## config.mk

```make
export PLATFORM = ihp-sg13g2
export DESIGN_NAME = program_load_arbiter
export DESIGN_NICKNAME = d
export VERILOG_FILES = /design/src/rtl/program_load_arbiter.sv
export SDC_FILE = /design/constraint.sdc
export NUM_CORES = 1
export LEC_CHECK = 0
export BUFFER_PORTS_ARGS = -buffer_cell sg13g2_buf_2
export CAP_MARGIN = 20
export CELL_PAD_IN_SITES_DETAIL_PLACEMENT = 2
export CELL_PAD_IN_SITES_GLOBAL_PLACEMENT = 2
export CORE_UTILIZATION = 30
export DETAILED_ROUTE_END_ITERATION = 8
export PLACE_DENSITY_LB_ADDON = 0.15
export SLEW_MARGIN = 10
export SYNTH_ARGS = -nofsm -noshare
export SYNTH_HDL_FRONTEND = slang
export SYNTH_SLANG_ARGS = --single-unit
```

## constraint.sdc

```tcl
create_clock -name clk_i -period 0.88 [get_ports clk_i]
set_input_delay 0.176 -clock clk_i [delete_from_list [all_inputs] [get_ports clk_i]]
set_output_delay 0.176 -clock clk_i [all_outputs]
set_load 0.05 [all_outputs]
```

## src/rtl/program_load_arbiter.sv

```systemverilog
// rtl/program_load_arbiter.sv - shares the program memory port between the CPU and the UART loader
// Optional checksum accumulator enabled by defining LOAD_CHECKSUM_EN.
module program_load_arbiter #(
    parameter int MEMORY_ADDRESS_WIDTH = 4,
    parameter int REGISTER_WIDTH       = 4,
    parameter int MEMORY_REGISTERS     = 16,
    parameter int UART_DATA_LENGTH     = 8
) (
    input  logic                                   clk_i,
    input  logic                                   rst_n_i,
    input  logic                                   p_programm_i,
    input  logic [UART_DATA_LENGTH-1:0]            rx_data_i,
    input  logic                                   rx_valid_i,
    input  logic                                   cpu_req_i,
    input  logic                                   cpu_we_i,
    input  logic [MEMORY_ADDRESS_WIDTH-1:0]        cpu_addr_i,
    input  logic [REGISTER_WIDTH-1:0]              cpu_wdata_i,
    output logic                                   cpu_gnt_o,
    output logic [REGISTER_WIDTH-1:0]              cpu_rdata_o,
    output logic                                   cpu_halt_o,
    output logic                                   cpu_restart_o,
    output logic                                   mem_we_o,
    output logic [MEMORY_ADDRESS_WIDTH-1:0]        mem_addr_o,
    output logic [REGISTER_WIDTH-1:0]              mem_wdata_o,
    input  logic [REGISTER_WIDTH-1:0]              mem_rdata_i,
    output logic                                   load_busy_o,
    output logic [$clog2(MEMORY_REGISTERS+1)-1:0]  load_count_o,
    output logic                                   load_err_o,
    output logic [REGISTER_WIDTH-1:0]              checksum_o
);

    localparam int COUNT_WIDTH = $clog2(MEMORY_REGISTERS + 1);
    localparam logic [COUNT_WIDTH-1:0] COUNT_MAX = COUNT_WIDTH'(MEMORY_REGISTERS);

    typedef enum logic [1:0] {
        ST_RUN,
        ST_DRAIN,
        ST_LOAD,
        ST_RELEASE
    } state_t;

    state_t                        state;
    logic                          pend_valid;
    logic [UART_DATA_LENGTH-1:0]   pend_data;
    logic                          load_write;

    // A byte arriving while one is pending replaces it, so the older one is never written.
    assign load_write  = rst_n_i && (state == ST_LOAD) && pend_valid && !rx_valid_i;
    assign cpu_rdata_o = mem_rdata_i;

    always_comb begin
        cpu_gnt_o   = 1'b0;
        mem_we_o    = load_write;
        mem_addr_o  = pend_data[UART_DATA_LENGTH-1:REGISTER_WIDTH];
        mem_wdata_o = pend_data[REGISTER_WIDTH-1:0];
        if (state == ST_RUN) begin
            cpu_gnt_o   = cpu_req_i;
            mem_we_o    = cpu_req_i && cpu_we_i;
            mem_addr_o  = cpu_addr_i;
            mem_wdata_o = cpu_wdata_i;
        end
    end

    always_ff @(posedge clk_i) begin
        if (!rst_n_i) begin
            state         <= ST_RUN;
            cpu_halt_o    <= 1'b0;
            cpu_restart_o <= 1'b0;
            load_busy_o   <= 1'b0;
            load_err_o    <= 1'b0;
            load_count_o  <= '0;
            pend_valid    <= 1'b0;
            pend_data     <= '0;
        end else begin
            cpu_restart_o <= 1'b0;
            case (state)
                ST_RUN: begin
                    if (p_programm_i) begin
                        state        <= ST_DRAIN;
                        cpu_halt_o   <= 1'b1;
                        load_busy_o  <= 1'b1;
                        load_count_o <= '0;
                        load_err_o   <= 1'b0;
                    end
                end
                ST_DRAIN: begin
                    state      <= ST_LOAD;
                    pend_valid <= 1'b0;
                end
                ST_LOAD: begin
                    if (rx_valid_i) begin
                        pend_data  <= rx_data_i;
                        pend_valid <= 1'b1;
                        if (pend_valid) begin
                            load_err_o <= 1'b1;
                        end
                    end else if (pend_valid) begin
                        pend_valid <= 1'b0;
                        if (load_count_o != COUNT_MAX) begin
                            load_count_o <= load_count_o + 1'b1;
                        end
                    end else if (!p_programm_i) begin
                        state         <= ST_RELEASE;
                        cpu_restart_o <= 1'b1;
                        load_busy_o   <= 1'b0;
                    end
                end
                ST_RELEASE: begin
                    state      <= ST_RUN;
                    cpu_halt_o <= 1'b0;
                end
                default: state <= ST_RUN;
            endcase
        end
    end

`ifdef LOAD_CHECKSUM_EN
    always_ff @(posedge clk_i) begin
        if (!rst_n_i) begin
            checksum_o <= '0;
        end else if ((state == ST_RUN) && p_programm_i) begin
            checksum_o <= '0;
        end else if (load_write) begin
            checksum_o <= checksum_o + mem_wdata_o;
        end
    end
`else
    assign checksum_o = '0;
`endif

endmodule

```

==> flow_summary.ini, run 1 <==
[sta]
fin_crit_sh = 1.27
layout_setup_ws_ps = -235
tightest_slew_ps = 161
fanout_violations = 0
maxSlewHeadroom = 0.936
max_clock_freq_ghz = 0.897
timing_hold_violations_final = 0
fin_skew_ps = 4.97
setup_viol = 23
rsz0062_at_grt = yes
slew_viol_final = 0
fin_crit_ps = 1120

[layout]
final_cells = 232
layout_commonest_cell = buf_2
antenna_cells = 0
area_growth_pct = 56.0
drive_gt1_frac = 0.466
n_fill_cell = 438
fin_nets = 257
final_cell_mix = buf_2, buf_1, tiehi, buf_8

[place]
pre_cts_ws_ps = -72.2
dp_cells = 214
io_buffers = 40
place_congestion = 0.487
hpwl_mm = 4.75

[drt]
routed_wl_mm = 6.35
vias = 1244
drcViolationCount = 0
avgRoutedWirePerCell_um = 27.4
ant_nets = 0
metal3_length_mm = 2.34
metal2Wirelength_mm = 3.91
drtPass1Iterations = 4
metal4WireLength_um = 105
initialDrtViolationCount = 37
viasPerCell = 5.36

[logic_synthesis]
syn_area_mm2 = 0.00213
synth_top_area_frac = 0.460
netlist_top_cells_area = dfrbpq_1, a21oi_1, mux2_1
yosysTopAreaCell = dfrbpq_1
syn_inst = 136
seq_area_frac_synth = 0.460
ys_types = 31
syn_avg_cell_area_um2 = 15.7
synth-warning-count = 1
synth_seq_cells = 20

[cts]
cts_root_buf = buf_4
clock_path_buffers = 2
path_clk_slew_ps = 40
cts_sinks = 20
cts_made_buffers = 5
cts_max_level = 2
clkLatencyLatePin_ps = 190
cts_tree = done
ctsHoldBuffers = 0

[die]
start_util = 0.319
ios = 53
dieHeight_um = 119
die-area_mm2 = 0.0142
rows = 21
core_area_mm2 = 0.00667
tap_cells = 0
die_w_um = 119

[global_route]
track_usage = 0.0612
grt_pass1_wl_mm = 9.42
grt-ovfl-total = 0
grt_max_degree = 9
antenna_found_initial = 0
grt_pass1_vias = 1352

[critical_path]
worst-setup-path-type = register to register
cp_max_fo = 6
startpoint_type = register
end_kind = register
worstPathArrival_ps = 1190
crit_required_ps = 950

[status]
outcome = complete, but fails checks
violations = negative setup slack

[worst_hold_path]
timing.hold.worst.class = primary input to register

[power_and_ir_drop]
p_leak_nw = 228
cellPowerDensity_mw_per_mm2 = 704
vdd_drop_max_mv = 4.35

[run]
max-cap-violations = 0
==> worst max-delay path: stages, from the launching register on <==
cell,delay (ps)
dfrbpq_2,200
buf_1,90
buf_8,90
nand3b_1,120
buf_1,110
a21oi_2,110
buf_1,100
nand4_1,110
nand3_1,60
==> sequential cells by signal, summed over array words and instances (netlist names) <==
signal / flops
pend_data: 8
load_count_o: 5
state: 2
cpu_halt_o: 1
cpu_restart_o: 1
load_busy_o: 1
load_err_o: 1
pend_valid: 1
==> cell type report <==
class / instances / area (µm²) / share of cell area
clock buffer: 8 / 94.3 / 0.0284
inverter: 4 / 21.8 / 0.00655
multi-input combinational: 95 / 1070 / 0.321
sequential: 20 / 991 / 0.298
tie: 24 / 174 / 0.0524
timing repair buffer: 81 / 974 / 0.293
==> cell families after synthesis <==
group / after synthesis / synth area share
and+or+nand+nor: 60 / 0.250
AOI/OAI and AO/OA: 26 / 0.122
DFF: 20 / 0.460
buffers and inverters: 19 / 0.0843
muxes: 9 / 0.0775
other: 2 / 0.00681
==> where the power goes <==
part | internal (W) | switching (W) | total, W
Sequential | 0.00127 | 0.0000129 | 0.00128
Clock | 0.000247 | 0.000222 | 0.000470
Combinational | 0.000292 | 0.000297 | 0.000590
Total | 0.00181 | 0.000533 | 0.00234
==> Yosys cell counts, drive strengths merged <==
cell and n:
o21ai 4, mux2 9, nand4 2, nor2 7
a221oi 1, nand2 19, a21oi 17, buf 15
a22oi 1, nor4 2, tiehi 1, inv 4
a21o 3, nor2b 4, dfrbpq 20, or2 1
nor3 3, nand3b 1, nand3 11, and2 2
or4 2, tielo 1, nand2b 6
==> per-stage QoR <==
stage / total power, W / setup TNS [ps] / instance area [µm²] / hold WS, ps / utilization
3_3_place_gp: 0.00171 / -234 / 2810 / 281 / 0.421
4_1_cts: 0.00230 / -2820 / 3150 / 150 / 0.472
5_1_grt: 0.00243 / -4580 / 3320 / 149 / 0.498
2_1_floorplan: 0.00160 / -258 / 2330 / 276 / -
6_report: 0.00234 / -3070 / 3320 / 151 / 0.498
3_5_place_dp: 0.00173 / -778 / 2810 / 290 / 0.421
==> path summary, 6_finish.rpt <==
path,start,to,slack [ps],cells after the start
min reg2reg,pend_data[2],pend_data[2],300,2
max,state[1],load_count_o[2],-240,8
max reg2reg,state[1],load_count_o[2],-240,8
min,rx_data_i[2],pend_data[2],150,3
==> repair_timing <==
item	in CTS	in global routing
pin swaps	10	15
endpoints found under the hold margin	0	0
resized for setup	31	26
setup buffers	7	5
endpoints found under the setup margin	17	30
==> layer usage <==
| metal | track usage | part of all wire |
|---|---|---|
| Metal5 | 0 | 0 |
| Metal2 | 0.170 | 0.61 |
| Metal3 | 0.0851 | 0.37 |
| Metal4 | 0 | 0.017 |
No activity file was read; power rests on OpenSTA's default activity.
==> inputs of run 2 (changes only) <==
CTS_BUF_LIST = sg13g2_buf_16   (was not set)
==> flow_summary.ini, run 2 (same netlist as run 1, synthesis figures left out) <==
[sta]
slew_viol_final = 0
maxSlewHeadroom = 0.935
max_clock_freq_ghz = 0.911
fin_crit_ps = 1100
layout_setup_ws_ps = -217
fin_crit_sh = 1.25
fanout_violations = 0
rsz0062_at_grt = yes
tightest_slew_ps = 163
timing_hold_violations_final = 0
fin_skew_ps = 1.57
setup_viol = 24

[power_and_ir_drop]
vdd_drop_max_mv = 6.60
p_leak_nw = 221
power_w = 0.00304
cellPowerDensity_mw_per_mm2 = 880

[global_route]
grt_pass1_vias = 1353
antenna_found_initial = 0
grt-ovfl-total = 0
grt_pass1_wl_mm = 9.62
track_usage = 0.0633
grt_max_degree = 9

[cts]
cts_root_buf = buf_16
path_clk_slew_ps = 20
cts_max_level = 2
clock_path_buffers = 2
cts_tree = done
cts_made_buffers = 5
cts_sinks = 20
ctsHoldBuffers = 0
clkLatencyLatePin_ps = 130

[place]
hpwl_mm = 4.75
dp_cells = 214
place_congestion = 0.487
pre_cts_ws_ps = -72.2
io_buffers = 40

[layout]
layout_commonest_cell = buf_2
largest_register_ffs = 8
final_cells = 235
drive_gt1_frac = 0.438
antenna_cells = 0
fin_nets = 260
area_growth_pct = 62.4
top_register = pend_data
reg_top3 = pend_data x8, load_count_o x5, state x2
final_cell_mix = buf_2, buf_1, tiehi, buf_8, a21oi_1

[critical_path]
worstPathArrival_ps = 920
worst-setup-path-type = register to primary output
end_kind = primary output
cp_max_fo = 4
startpoint_type = register
crit_required_ps = 700

[die]
tap_cells = 0
dieHeight_um = 119
die_w_um = 119
die-area_mm2 = 0.0142
rows = 21
core_area_mm2 = 0.00667
ios = 53
start_util = 0.319

[drt]
vias = 1260
viasPerCell = 5.36
drtPass1Iterations = 4
initialDrtViolationCount = 43
drcViolationCount = 0
routed_wl_mm = 6.75
ant_nets = 0
avgRoutedWirePerCell_um = 28.7

[run]
max-cap-violations = 0

[status]
violations = negative setup slack
outcome = complete, but fails checks

[worst_hold_path]
timing.hold.worst.class = primary input to register
==> run 2: cell count changes in the layout (fill, tap and decap cells not counted) <==
cell,previous run,this run
buf_16,1,5
buf_4,6,2
inv_1,4,7
nand2_1,7,10
nand2_2,12,9
buf_2,44,42
a21oi_1,14,15
a21oi_2,3,2
buf_1,22,23
buf_8,16,17
==> run 2: stage by stage <==
stage / instance area (µm²) / hold WS (ps) / utilization / TNS (ps)
2_1_floorplan: 2330 / 276 / - / -258
3_3_place_gp: 2810 / 281 / 0.421 / -234
3_5_place_dp: 2810 / 290 / 0.421 / -778
4_1_cts: 3280 / 208 / 0.491 / -1940
5_1_grt: 3460 / 220 / 0.519 / -4640
6_report: 3460 / 215 / 0.519 / -3400
==> run 2: critical path: stages, from the launching register on <==
cell and delay (ps):
dfrbpq_2 190, buf_1 90, buf_8 80, nor2b_2 90
nand2_2 80, o21ai_1 100, buf_4 150
==> run 2: final timing paths <==
kind	from	endpoint	slack, ps	depth (start not counted)
worst max-delay path	state[0]	mem_we_o	-220	6
worst min-delay path	rx_data_i[2]	pend_data[2]	210	3
worst max register to register	state[0]	pend_data[3]	-170	8
worst min register to register	pend_data[6]	pend_data[6]	290	2
==> run 2: layout make-up <==
cell class | count | area, µm²
inverters | 4 | 21.8
repair buffers | 84 | 978
multi-input cells | 95 | 1050
clock buffers | 5 | 227
tie cells | 24 | 174
clock inverters | 3 | 16.3
fillers | 436 | 3210
flip-flops and latches | 20 | 991
==> run 2: power by group <==
group          total (W)  switching, W  internal [W]
registers        0.00129     0.0000148       0.00127
clock network    0.00116      0.000326      0.000837
logic           0.000590      0.000301      0.000289
==> run 2: timing repair <==
action                                  4_1_cts  5_1_grt
pin swaps                                     8       11
setup buffers                                 6        8
resized for setup                            28       26
hold endpoints to repair                      0        0
endpoints found under the setup margin       17       29
==> run 2: routing by layer <==
layer	routed length, µm	track usage	vias up	share of wire
Metal4	54	0	0	0.0080
Metal3	2340	0.0831	13	0.35
Metal1	-	-	646	-
Metal5	0	0	-	0
Metal2	4360	0.182	601	0.65
==> inputs of run 3 (changes only) <==
CORE_UTILIZATION = 27   (was 30)
clock period = 0.9 ns   (was 0.88 ns; I/O delays follow)
==> flow_summary.ini, run 3 (same netlist as run 1, synthesis figures left out) <==
[run]
max-cap-violations = 0

[drt]
drcViolationCount = 0
vias = 1162
initialDrtViolationCount = 56
avgRoutedWirePerCell_um = 25.4
metal2Wirelength_mm = 3.53
routed_wl_mm = 5.80
viasPerCell = 5.10
metal3_length_mm = 2.25
ant_nets = 0
drtPass1Iterations = 4
metal4WireLength_um = 20

[cts]
cts_sinks = 20
clock_path_buffers = 2
cts_root_buf = buf_16
cts_tree = done
clkLatencyLatePin_ps = 130
cts_max_level = 2
path_clk_slew_ps = 20
ctsHoldBuffers = 0
cts_made_buffers = 5

[global_route]
grt_pass1_vias = 1315
track_usage = 0.0539
grt-ovfl-total = 0
grt_max_degree = 9
grt_pass1_wl_mm = 9.13
antenna_found_initial = 0

[place]
hpwl_mm = 4.64
io_buffers = 40
place_congestion = 0.503

[status]
outcome = complete, but fails checks
violations = negative setup slack

[critical_path]
worst-setup-path-type = register to primary output
r2r-start = state[1]
crit_chain = buf_8 -> nor2b_2 -> nand2_2 -> o21ai_1 -> buf_4
cp_max_fo = 4
slowest_stage = dfrbpq_2
crit_required_ps = 720
startpoint_type = register
critPathTopFamily = buffers and inverters
crit_start = state[1]
critPathMaxStageDelay_ps = 190
worst-path-buf-inv = 2
worstPathArrival_ps = 820
end_kind = primary output

[die]
tap_cells = 0
core_area_mm2 = 0.00768
rows = 23
die_w_um = 124
die-area_mm2 = 0.0153
start_util = 0.277
dieHeight_um = 124
ios = 53

[sta]
fin_skew_ps = 0.874
fin_crit_sh = 1.11
max_clock_freq_ghz = 0.997
rsz0062_at_grt = yes
setup_viol = 22
layout_setup_ws_ps = -103
fin_crit_ps = 1000
setup_tns_ps = -1760
tightest_slew_ps = 240
fanout_violations = 0
timing_hold_violations_final = 0
slew_viol_final = 0
maxSlewHeadroom = 0.904
hold_ws_ps = 235

[layout]
top_register = pend_data
final_cell_mix = buf_2, buf_1, tiehi, buf_8, dfrbpq_1
n_fill_cell = 505
drive_gt1_frac = 0.447
antenna_cells = 0
fin_nets = 253
largest_register_ffs = 8
reg_top3 = pend_data x8, load_count_o x5, state x2
layout_commonest_cell = buf_2
area_growth_pct = 62.4

[power_and_ir_drop]
power_w = 0.00295
vdd_drop_max_mv = 7.46
cellPowerDensity_mw_per_mm2 = 853
p_leak_nw = 287

[worst_hold_path]
min_from = rx_data_i[7]
timing.hold.worst.class = primary input to register
[run 3: cell count changes in the layout (fill, tap and decap cells not counted), sizes merged]
| cell | before | now |
|---|---|---|
| buf | 89 | 82 |
[run 3: worst reg2reg max path, stage by stage (launching register included)]
cell,delay [ps]
dfrbpq_2,190
buf_8,80
buf_1,100
nand2b_2,150
a21o_2,170
a21oi_2,80
a21o_1,110
[run 3: metal layers]
layer / vias to the layer above / part of all wire / GRT usage
Metal1: 639 / - / -
Metal2: 519 / 0.61 / 0.150
Metal3: 4 / 0.39 / 0.0753
Metal4: 0 / 0.0034 / 0
Metal5: - / 0 / 0
[run 3: layout make-up]
type                       instances  area (µm²)  area share
multi-input combinational         95        1070       0.310
sequential                        20         989       0.286
timing repair buffer              77         960       0.277
clock buffer                       5         227      0.0655
tie                               24         174      0.0503
inverter                           4        21.8     0.00629
clock inverter                     3        16.3     0.00472
[run 3: final timing paths]
path	cells past startpoint	end	slack [ps]
setup / recovery	5	mem_we_o	-100
hold / removal	3	pend_data[7]	230
setup reg to reg	6	load_count_o[3]	-100
hold reg to reg	2	load_err_o	290
[run 3: what timing repair did]
action,4_1_cts,5_1_grt
setup endpoints to repair,23,26
gates resized for setup,45,13
pin swaps,30,9
setup buffers,10,2
[run 3: through the flow]
step / util / cell area, µm² / std cells / worst slack (ps)
floorplan: - / 2320 / 158 / -242
global placement: 0.362 / 2780 / 211 / -22.9
detailed placement: 0.362 / 2780 / 211 / -65.3
CTS: 0.440 / 3370 / 229 / -113
global route: 0.451 / 3460 / 228 / -180
finish: 0.451 / 3460 / 228 / -103
[run 3: power by group]
part / internal [W] / switching, W
Sequential: 0.00125 / 0.0000133
Clock: 0.000818 / 0.000306
Combinational: 0.000288 / 0.000280
